===== src/rtl/pipe_stage.sv =====
// Pipeline stage register with valid/ready handshake, hazard stall, flush and optional
// two-entry skid buffer so ready_o never depends combinationally on ready_i.
module pipe_stage #(
  parameter int unsigned          DATA_W      = 96,
  parameter int unsigned          CTRL_W      = 8,
  parameter logic [CTRL_W-1:0]    CTRL_BUBBLE = '0,
  parameter bit                   SKID        = 1'b1
) (
  input  logic              clk_i,
  input  logic              rst_n_i,
  input  logic              valid_i,
  output logic              ready_o,
  input  logic [CTRL_W-1:0] ctrl_i,
  input  logic [DATA_W-1:0] data_i,
  input  logic              stall_i,
  input  logic              flush_i,
  output logic              valid_o,
  input  logic              ready_i,
  output logic [CTRL_W-1:0] ctrl_o,
  output logic [DATA_W-1:0] data_o,
  output logic [1:0]        occ_o
);

  typedef enum logic [1:0] {
    StEmpty = 2'd0,
    StOne   = 2'd1,
    StTwo   = 2'd2
  } state_e;

  state_e              state_q, state_d;
  logic [DATA_W-1:0]   head_data_q, head_data_d;
  logic [CTRL_W-1:0]   head_ctrl_q, head_ctrl_d;
  logic [DATA_W-1:0]   skid_data_q, skid_data_d;
  logic [CTRL_W-1:0]   skid_ctrl_q, skid_ctrl_d;
  logic                rdy_en_q;

  logic head_vld, skid_vld, acc, cons;

  assign head_vld = (state_q != StEmpty);
  assign skid_vld = (state_q == StTwo);

  // rdy_en_q keeps ready_o low while in reset and until the first edge after release.
  always_comb begin
    ready_o = 1'b0;
    if (rdy_en_q && !stall_i) begin
      if (SKID) begin
        ready_o = ~skid_vld;
      end else begin
        ready_o = ~head_vld | ready_i;
      end
    end
  end

  assign acc     = valid_i & ready_o;
  assign cons    = head_vld & ready_i & ~stall_i;
  assign valid_o = head_vld;
  assign ctrl_o  = head_vld ? head_ctrl_q : CTRL_BUBBLE;
  assign data_o  = head_data_q;
  assign occ_o   = {1'b0, head_vld} + {1'b0, skid_vld};

  always_comb begin
    state_d     = state_q;
    head_data_d = head_data_q;
    head_ctrl_d = head_ctrl_q;
    skid_data_d = skid_data_q;
    skid_ctrl_d = skid_ctrl_q;
    if (flush_i) begin
      // Only the valid state is cleared; payload registers keep their contents.
      state_d = StEmpty;
    end else begin
      unique case (state_q)
        StEmpty: begin
          if (acc) begin
            head_data_d = data_i;
            head_ctrl_d = ctrl_i;
            state_d     = StOne;
          end
        end
        StOne: begin
          if (acc && cons) begin
            head_data_d = data_i;
            head_ctrl_d = ctrl_i;
          end else if (acc && SKID) begin
            skid_data_d = data_i;
            skid_ctrl_d = ctrl_i;
            state_d     = StTwo;
          end else if (cons) begin
            state_d = StEmpty;
          end
        end
        StTwo: begin
          if (cons) begin
            head_data_d = skid_data_q;
            head_ctrl_d = skid_ctrl_q;
            state_d     = StOne;
          end
        end
        default: state_d = StEmpty;
      endcase
    end
  end

  always_ff @(posedge clk_i or negedge rst_n_i) begin
    if (!rst_n_i) begin
      state_q     <= StEmpty;
      head_data_q <= '0;
      head_ctrl_q <= '0;
      skid_data_q <= '0;
      skid_ctrl_q <= '0;
      rdy_en_q    <= 1'b0;
    end else begin
      state_q     <= state_d;
      head_data_q <= head_data_d;
      head_ctrl_q <= head_ctrl_d;
      skid_data_q <= skid_data_d;
      skid_ctrl_q <= skid_ctrl_d;
      rdy_en_q    <= 1'b1;
    end
  end

endmodule


===== config.mk =====
export PLATFORM = asap7
export DESIGN_NAME = pipe_stage
export DESIGN_NICKNAME = d
export VERILOG_FILES = /design/src/rtl/pipe_stage.sv
export SDC_FILE = /design/constraint.sdc
export NUM_CORES = 1
export LEC_CHECK = 0
export BUFFER_PORTS_ARGS = -buffer_cell BUFx2_ASAP7_75t_R
export CAP_MARGIN = 0
export CORE_MARGIN = 2
export CORE_UTILIZATION = 50
export CORNER = TC
export CTS_BUF_LIST = BUFx2_ASAP7_75t_R BUFx4_ASAP7_75t_R BUFx8_ASAP7_75t_R
export DETAILED_ROUTE_END_ITERATION = 10
export HOLD_SLACK_MARGIN = 15.0
export PLACE_DENSITY = 0.73
export RECOVER_POWER = 50
export SLEW_MARGIN = 10
export SYNTH_ARGS = -nofsm -noshare
export SYNTH_HDL_FRONTEND = slang
export SYNTH_SLANG_ARGS = --single-unit
export TNS_END_PERCENT = 1

===== constraint.sdc =====
# times in ps, capacitances in fF
create_clock -name clk_i -period 320 [get_ports clk_i]
set_clock_uncertainty 5 [all_clocks]
set_input_delay 96 -clock clk_i [delete_from_list [all_inputs] [get_ports clk_i]]
set_output_delay 96 -clock clk_i [all_outputs]
set_load 5 [all_outputs]

==> results.toml, run 1 <==
[status]
status = "complete, but fails checks"
violations = "setup timing"

[synth]
synth_ff_type = "DFFASRHQNx1"
synthesis.area_sq_um = 167
synth_seq_cells = 211
synth_cells = 1197
yosys_warnings = 1
synthArstFlopShare_pct = 100
yosys.area.top_type_share_pct = 48.0
syn_avg_cell_area_sq_um = 0.139
ys_seq_area_share_pct = 48.0
ys_types = 24
synth_area_leader_cell = "DFFASRHQNx1"
synth.area.top_cells = "DFFASRHQNx1 48%, OR3x1 11%, AOI21x1 7.5%, AND5x1 7.3%, OAI21x1 7.3%"

[sta]
hold_violations = 0
slew_violations = 0
fin_ws_ps = -41.7
slew_headroom_pct = 13.5
finalSetupTns_ps = -767
max_freq_mhz = 2760
timing.final.crit_share_pct = 113
rsz0062_at_grt = "yes"
setup_viol = 45
min_period_ps = 362
tightest_slew_ps = 277

[grt]
grt-ovfl-total = 0
grt_pass1_wl_um = 6570
grt_start_max_net_pins = 106
grt_pass1_vias = 11697
grt_util_all_layers_pct = 9.95

[critical_path]
r2r_start = "state_q[1]$_DFFE_PN0P_"
end_kind = "primary output"
timing_worst_setup_path_type = "reg -> out"
cpPeakStageDelay_ps = 67
r2r_slack_ps = -21
path_cells = "BUFx3 > AND2x2 > NOR2x1 > BUFx3"
required_ps = 219
crit_path_max_fanout = 4
worstSetupStartpointType = "flop"
slowest_stage = "DFFASRHQNx1"
cp_common_cell = "BUFx3"
r2r_cells = 7
worst_r2r_endpoint = "data_o[32]$_DFFE_PN0P_"
crit_arrival_ps = 261

[floorplanning]
dieArea_sq_um = 495
die_h_um = 22.3
dieWidth_um = 22.3
rows = 67
fp.coreArea_sq_um = 329
pin_count = 218
initial_core_util_pct = 50.6

[power]
leakage_uw = 0.146
powerDensity_mw_per_mm2 = 11800
ir_drop_mv = 3.13
power.total_uw = 2360

[route]
dr.pass1.iters = 4
drt_iter0_drc = 377
vias = 13064
drtAntennaViolNets = 0
routed_wirelength_um = 4240
drcViolationCount = 0
avgRoutedWirePerCell_um = 2.46
viasPerCell = 7.56

[clocking]
cts_root_buf = "BUFx4"
cts_sinks = 211
clock_latency_ps = 98
numCtsBuffers = 26
clk_pin_slew_ps = 17
htreeDepth = 1
clk_path_buf_depth = 3
tritoncts = "built"

[place]
dp_hpwl_um = 2890
portBuffers = 217
post-place-ws_ps = -14.6
gp_congestion = 0.562

[worst_hold_path]
hold-path-endpoint = "skid_ctrl_q[1]$_DFFE_PN0P_"
hp-start = "ctrl_i[1]"
hp-class = "in -> reg"
hold_depth = 4

[finish]
nets = 1688
final_util_pct = 60.7
n_antenna_cell = 0
drive_above_1_share_pct = 23.1
area_growth_pct = 19.9
most-common-layout-cells = "212 x TIEHIx1, 211 x DFFASRHQNx1, 209 x OR3x1"
layout_commonest_cell = "TIEHIx1"

[run]
drv_cap = 0
worst max path at each step:
stage	slack, ps	start	depth (start not counted)	endpoint
finish	-42	state_q[1]$_DFFE_PN0P_	4	ctrl_o[3]
global route	-54	state_q[1]$_DFFE_PN0P_	4	ctrl_o[1]
CTS	-45	state_q[1]$_DFFE_PN0P_	4	ctrl_o[3]
detailed placement	-15	valid_i	6	skid_data_q[6]$_DFFE_PN0P_
global placement	-9	valid_i	6	skid_data_q[6]$_DFFE_PN0P_
floorplan	1	state_q[1]$_DFFE_PN0P_	4	valid_o
layout make-up:
type,count,area (sq um)
flip-flops and latches,211,80.0
inverters,208,9.17
repair buffers,268,23.4
multi-input cells,651,67.8
tie cells,212,9.27
clock inverters,3,0.219
fillers,1760,129
well taps,134,3.91
clock buffers,40,6.07
per-layer routing:
metal / wire [um] / part of all wire [%] / GRT usage [%] / vias to the layer above
M7: 0 / 0 / 0 / -
M1: - / - / - / 4668
M2: 1460 / 34 / 23.1 / 7156
M3: 2000 / 47 / 19.0 / 1086
M5: 173 / 4.1 / 2.59 / 0
M4: 614 / 14 / 4.24 / 154
M6: 0 / 0 / 0 / 0
power breakdown:
group          switching (uW)  internal, uW
registers                 135           940
clock network             277           355
logic                     402           250
worst max-delay path, delay by kind of cell (launching register included):
| family | cells | cell delay [ps] |
|---|---|---|
| buf+inv | 2 | 53 |
| flops | 1 | 67 |
| simple gates | 2 | 41 |
logic make-up after synthesis:
logic type	after synthesis	share of synthesized area [%]
buffers and inverters	335	11.6
and+or+nand+nor	331	19.4
AOI/OAI and AO/OA	319	20.9
DFF	211	48.0
other	1	0.0263
registers in the layout, indices dropped and copies added, names as in the netlist:
register / flops
data_o: 96
skid_ctrl_q: 8
state_q: 2
skid_data_q: 96
head_ctrl_q: 8
rdy_en_q: 1
Yosys cell counts, drive strengths merged, types with 2 or more instances:
library cell and number:
AOI21 107, OAI21 104, AND5 104, DFFASRHQN 211
NOR2 10, BUF 127, NAND2 2, OR3 209
AO21 64, INV 208, OA21 41, AND2 3
stage by stage:
stage                     instance area [sq um]  instances  hold slack (ps)
final                                       200       1727             25.1
after CTS                                   199       1727             21.6
after detailed placement                    191       1678             51.2
after global routing                        200       1727             18.4
after floorplan                             176       1408             48.9
after global placement                      191       1678             50.6
what timing repair did:
| action | CTS | global route |
|---|---|---|
| hold buffers | 1 | 0 |
| setup endpoints to repair | 12 | 135 |
| setup buffers | 4 | 0 |
| gates cloned | 1 | 0 |
| resized for setup | 29 | 30 |
| hold endpoints to repair | 37 | 0 |
| pin swaps | 1 | 1 |
(Power assumes the default switching activity.)
==> inputs of run 2 (changes only) <==
Settings changed: CORE_UTILIZATION 50 to 40, PLACE_DENSITY 0.73 to default.
==> run 2 against run 1 <==
Compared with the run above: setup slack worse by 7.6 ps; die area is 20% higher; clock power is 2% higher; count of clock-buffer cells in the layout is 5 higher; register-to-register slack better by 3 ps; the run still ends with setup timing unresolved; utilization is 11 points lower; non-clock buffer count is 17 higher; via count is 0.41% higher; critical path depth stayed put; worst hold slack worse by 2.0 ps; wire length is 6.4% higher.
==> results.toml, run 2 (same netlist as run 1, synthesis figures left out) <==
[status]
status = "complete, but fails checks"
violations = "setup timing"

[finish]
layout_commonest_cell = "TIEHIx1"
most-common-layout-cells = "212 x TIEHIx1, 211 x DFFASRHQNx1, 209 x OR3x1"
final_util_pct = 49.9
n_antenna_cell = 0
drive_above_1_share_pct = 24.1
n_fill_cell = 2231
nets = 1706
area_growth_pct = 21.6

[route]
avgRoutedWirePerCell_um = 2.56
vias = 13118
routed_wirelength_um = 4520
top_layer_used = "M5"
wl_m3_um = 2130
drtAntennaViolNets = 0
wl_m4_um = 541
dr.pass1.iters = 4
drcViolationCount = 0
viasPerCell = 7.44
drt_iter0_drc = 333
wl_m2_um = 1640

[critical_path]
worst_r2r_endpoint = "skid_data_q[12]$_DFFE_PN0P_"
path_cells = "BUFx10 > AND2x4 > NOR2x1 > BUFx3"
timing_worst_setup_path_type = "reg -> out"
r2r_slack_ps = -18
cp_top_family = "flip-flops"
crit_arrival_ps = 268
crit_path_max_fanout = 7
end_kind = "primary output"
r2r_start = "state_q[0]$_DFFE_PN0P_"
slowest_stage = "DFFASRHQNx1"
required_ps = 219
r2r_cells = 6
worstSetupStartpointType = "flop"
cp.buffers_inverters = 2
cpPeakStageDelay_ps = 65

[grt]
grt_pass1_wl_um = 6840
grt_util_all_layers_pct = 8.85
grt-ovfl-total = 0
grt_pass1_vias = 11839
grt_start_max_net_pins = 106

[floorplanning]
rows = 74
die_h_um = 24.4
initial_core_util_pct = 41.1
dieWidth_um = 24.4
pin_count = 218
fp.coreArea_sq_um = 406
dieArea_sq_um = 596

[sta]
tightest_slew_ps = 199
fin_hold_ws_ps = 23.1
rsz0062_at_grt = "yes"
setup_viol = 90
slew_violations = 0
min_period_ps = 369
fin_ws_ps = -49.3
slew_headroom_pct = 37.9
max_freq_mhz = 2710
hold_violations = 0
timing.final.crit_share_pct = 115

[clocking]
tritoncts = "built"
clk_path_buf_depth = 3
htreeDepth = 1
cts_sinks = 211
clk_pin_slew_ps = 16
numCtsBuffers = 27
clock_latency_ps = 101
cts_root_buf = "BUFx4"

[place]
gp_congestion = 0.552
dp_hpwl_um = 3070
portBuffers = 217

[power]
powerDensity_mw_per_mm2 = 11900
ir_drop_mv = 3.78
leakage_uw = 0.151

[worst_hold_path]
hold_depth = 4
hp-start = "data_i[24]"
hold-path-endpoint = "skid_data_q[24]$_DFFE_PN0P_"
hp-class = "in -> reg"

[run]
drv_cap = 0
[run 2: timing repair]
| action | CTS | global route |
|---|---|---|
| endpoints found under the hold margin | 31 | 1 |
| hold buffers | 3 | 1 |
| cloned | 2 | 0 |
| setup buffers | 5 | 1 |
| resized for setup | 37 | 89 |
| setup endpoints to repair | 20 | 237 |
| pin swaps | 5 | 0 |
[run 2: cell type report]
class                   count  area (sq um)  area share, %
multi-input cells         651          67.7           33.4
clock buffers              45          6.33           3.12
inverters                 208          9.26           4.57
repair buffers            285          25.6           12.6
well taps                 148          4.32           2.13
tie cells                 212          9.27           4.58
clock inverters             3         0.190         0.0935
flip-flops and latches    211          80.0           39.5
[run 2: report_power, final]
group / internal [uW] / switching [uW]
Clock: 362 / 281
Sequential: 940 / 134
Combinational: 277 / 407
[run 2: worst max path at each step]
stage                           startpoint  slack (ps)  cells past startpoint                          end
floorplan           state_q[1]$_DFFE_PN0P_           1                      4                      valid_o
global placement                   valid_i         -10                      6  skid_data_q[16]$_DFFE_PN0P_
detailed placement                 valid_i         -14                      6   skid_data_q[7]$_DFFE_PN0P_
CTS                 state_q[0]$_DFFE_PN0P_         -54                      4                    ctrl_o[3]
global route        state_q[0]$_DFFE_PN0P_         -64                      4                    ctrl_o[3]
finish              state_q[0]$_DFFE_PN0P_         -49                      4                    ctrl_o[3]
[run 2: per-stage QoR]
| step | std cells | TNS [ps] | setup slack [ps] | area, sq um | total power, uW |
|---|---|---|---|---|---|
| floorplan | 1408 | 0 | 1.20 | 176 | 1520 |
| global placement | 1703 | -473 | -10.1 | 193 | 1730 |
| detailed placement | 1703 | -584 | -14.3 | 193 | 1740 |
| CTS | 1761 | -888 | -54.2 | 201 | 2390 |
| global route | 1763 | -1714 | -64.2 | 203 | 2480 |
| finish | 1763 | -1122 | -49.3 | 203 | 2400 |
[run 2: metal layers]
metal,GRT usage [%],vias to the layer above
M1,-,4708
M2,20.5,7308
M3,17.1,950
M4,3.55,152
M5,2.28,0
M6,0,0
M7,0,-
[run 2: worst register-to-register path: cells and delay by family (launching register included)]
kind            cells  stage delay [ps]
compound gates      1               10
buf+inv             3              105
flops               1               65
simple gates        2              129
==> inputs of run 3 (changes only) <==
Settings changed: RECOVER_POWER 50 to default.
==> run 3 against run 2 <==
Compared with the run above: the run still ends with setup timing unresolved; sequential cell count stayed put; total power hardly changed; combinational power hardly changed; design area is 0.19% higher; global-route usage stayed put; first-iteration DRC count is 7.2% higher; non-clock buffer count stayed put; critical endpoint unchanged; largest cell class unchanged; highest routed layer unchanged.
==> results.toml, run 3 (same netlist as run 1, synthesis figures left out) <==
[clocking]
clock_latency_ps = 101
tritoncts = "built"
numCtsBuffers = 27
clk_path_buf_depth = 3
cts_root_buf = "BUFx4"
cts_sinks = 211
clk_pin_slew_ps = 16
htreeDepth = 1

[finish]
n_fill_cell = 2225
layout_commonest_cell = "TIEHIx1"
final_area_sq_um = 203
area_growth_pct = 21.9
most-common-layout-cells = "212 x TIEHIx1, 211 x DFFASRHQNx1, 209 x OR3x1"
n_antenna_cell = 0
nets = 1706
drive_above_1_share_pct = 24.1
final_util_pct = 50.0

[sta]
max_freq_mhz = 2700
fin_ws_ps = -50.0
rsz0062_at_grt = "yes"
tightest_slew_ps = 216
setup_viol = 104
hold_violations = 0
min_period_ps = 370
slew_headroom_pct = 32.5
slew_violations = 0
timing.final.crit_share_pct = 116

[place]
dp_hpwl_um = 3070
gp_congestion = 0.552
portBuffers = 217
place_area_sq_um = 193

[floorplanning]
dieArea_sq_um = 596
fp.coreArea_sq_um = 406
pin_count = 218
die_h_um = 24.4
rows = 74
dieWidth_um = 24.4
initial_core_util_pct = 41.1

[critical_path]
slowest_stage = "DFFASRHQNx1"
worstSetupStartpointType = "flop"
timing_worst_setup_path_type = "reg -> out"
required_ps = 219
path_cells = "BUFx10 > AND2x4 > NOR2x1 > BUFx3"
end_kind = "primary output"
crit_path_max_fanout = 7
crit_arrival_ps = 269
cpPeakStageDelay_ps = 65

[route]
drt_iter0_drc = 357
viasPerCell = 7.40
vias = 13052
routed_wirelength_um = 4510
drtAntennaViolNets = 0
dr.pass1.iters = 4
avgRoutedWirePerCell_um = 2.56
drcViolationCount = 0

[worst_hold_path]
hp-class = "in -> reg"

[grt]
grt_pass1_wl_um = 6840
grt_util_all_layers_pct = 8.85
grt-ovfl-total = 0
grt_pass1_vias = 11839
grt_start_max_net_pins = 106

[power]
pwr-share-clk_pct = 26.8
ir_drop_mv = 3.77
sw_frac_of_total_pct = 34.2
internal_power_uw = 1580
pwr-share-seq_pct = 44.7
power_frac_comb_pct = 28.5
leakage_uw = 0.152
switchingPower_uw = 822
powerDensity_mw_per_mm2 = 11800

[status]
violations = "setup timing"
status = "complete, but fails checks"

[run]
drv_cap = 0
[run 3: changes by cell type in the layout (fill, tap and decap cells not counted)]
cell | before | now
BUFx2 | 139 | 131
BUFx3 | 128 | 131
BUFx5 | 0 | 1
BUFx6f | 21 | 25
[run 3: stage by stage]
stage / hold WS, ps / worst slack [ps] / instances / TNS [ps] / power (uW)
floorplan: 48.9 / 1.20 / 1408 / 0 / 1520
global placement: 50.4 / -10.1 / 1703 / -473 / 1730
detailed placement: 50.9 / -14.3 / 1703 / -584 / 1740
CTS: 16.5 / -54.2 / 1761 / -888 / 2390
global route: 15.8 / -64.2 / 1763 / -1714 / 2480
finish: 23.0 / -50.0 / 1763 / -1383 / 2400
[run 3: final timing paths]
kind | slack, ps | end | cells after the start | start
worst max-delay path | -50 | ctrl_o[3] | 4 | state_q[0]$_DFFE_PN0P_
min in group asynchronous | 28 | skid_ctrl_q[1]$_DFFE_PN0P_ | 3 | rst_n_i
worst max register to register | -23 | data_o[41]$_DFFE_PN0P_ | 6 | state_q[1]$_DFFE_PN0P_
max in group asynchronous | 200 | skid_data_q[18]$_DFFE_PN0P_ | 4 | rst_n_i
worst min-delay path | 23 | skid_ctrl_q[0]$_DFFE_PN0P_ | 4 | ctrl_i[0]
worst min register to register | 50 | skid_data_q[95]$_DFFE_PN0P_ | 1 | skid_data_q[95]$_DFFE_PN0P_
[run 3: critical path, delay by kind of cell (launching register included)]
family                 cells  cell delay [ps]
DFF                        1               65
buffers and inverters      2               59
and+or+nand+nor            2               40
[run 3: what timing repair did]
| action | CTS | global route |
|---|---|---|
| setup buffers | 5 | 1 |
| gates cloned | 2 | 0 |
| hold buffers | 3 | 1 |
| pin swaps | 5 | 0 |
| resized for setup | 37 | 89 |
| endpoints found under the setup margin | 20 | 237 |
| endpoints found under the hold margin | 31 | 1 |
[run 3: cell type report]
cell class,count,area (sq um),area share (%)
sequential,211,80.0,39.4
tie,212,9.27,4.57
clock inverter,3,0.190,0.0934
multi-input combinational,651,67.7,33.4
clock buffer,45,6.33,3.12
tap,148,4.32,2.13
timing repair buffer,285,25.9,12.8
inverter,208,9.26,4.56
[run 3: power groups by stage]
stage / registers [uW] / logic, uW / clock network (uW)
after CTS: 1070 / 660 / 653
after global routing: 1080 / 722 / 679
after floorplan: 1070 / 456 / 0
final: 1070 / 686 / 644
after detailed placement: 1090 / 650 / 0
after global placement: 1090 / 645 / 0
[run 3: routing by layer]
layer  track usage (%)  vias up  routed length, um
M2                20.5     7244               1620
M6                   0        0                  0
M7                   0        -                  0
M5                2.28        0                213
M1                   -     4708                  -
M4                3.55      153                554
M3                17.1      947               2110
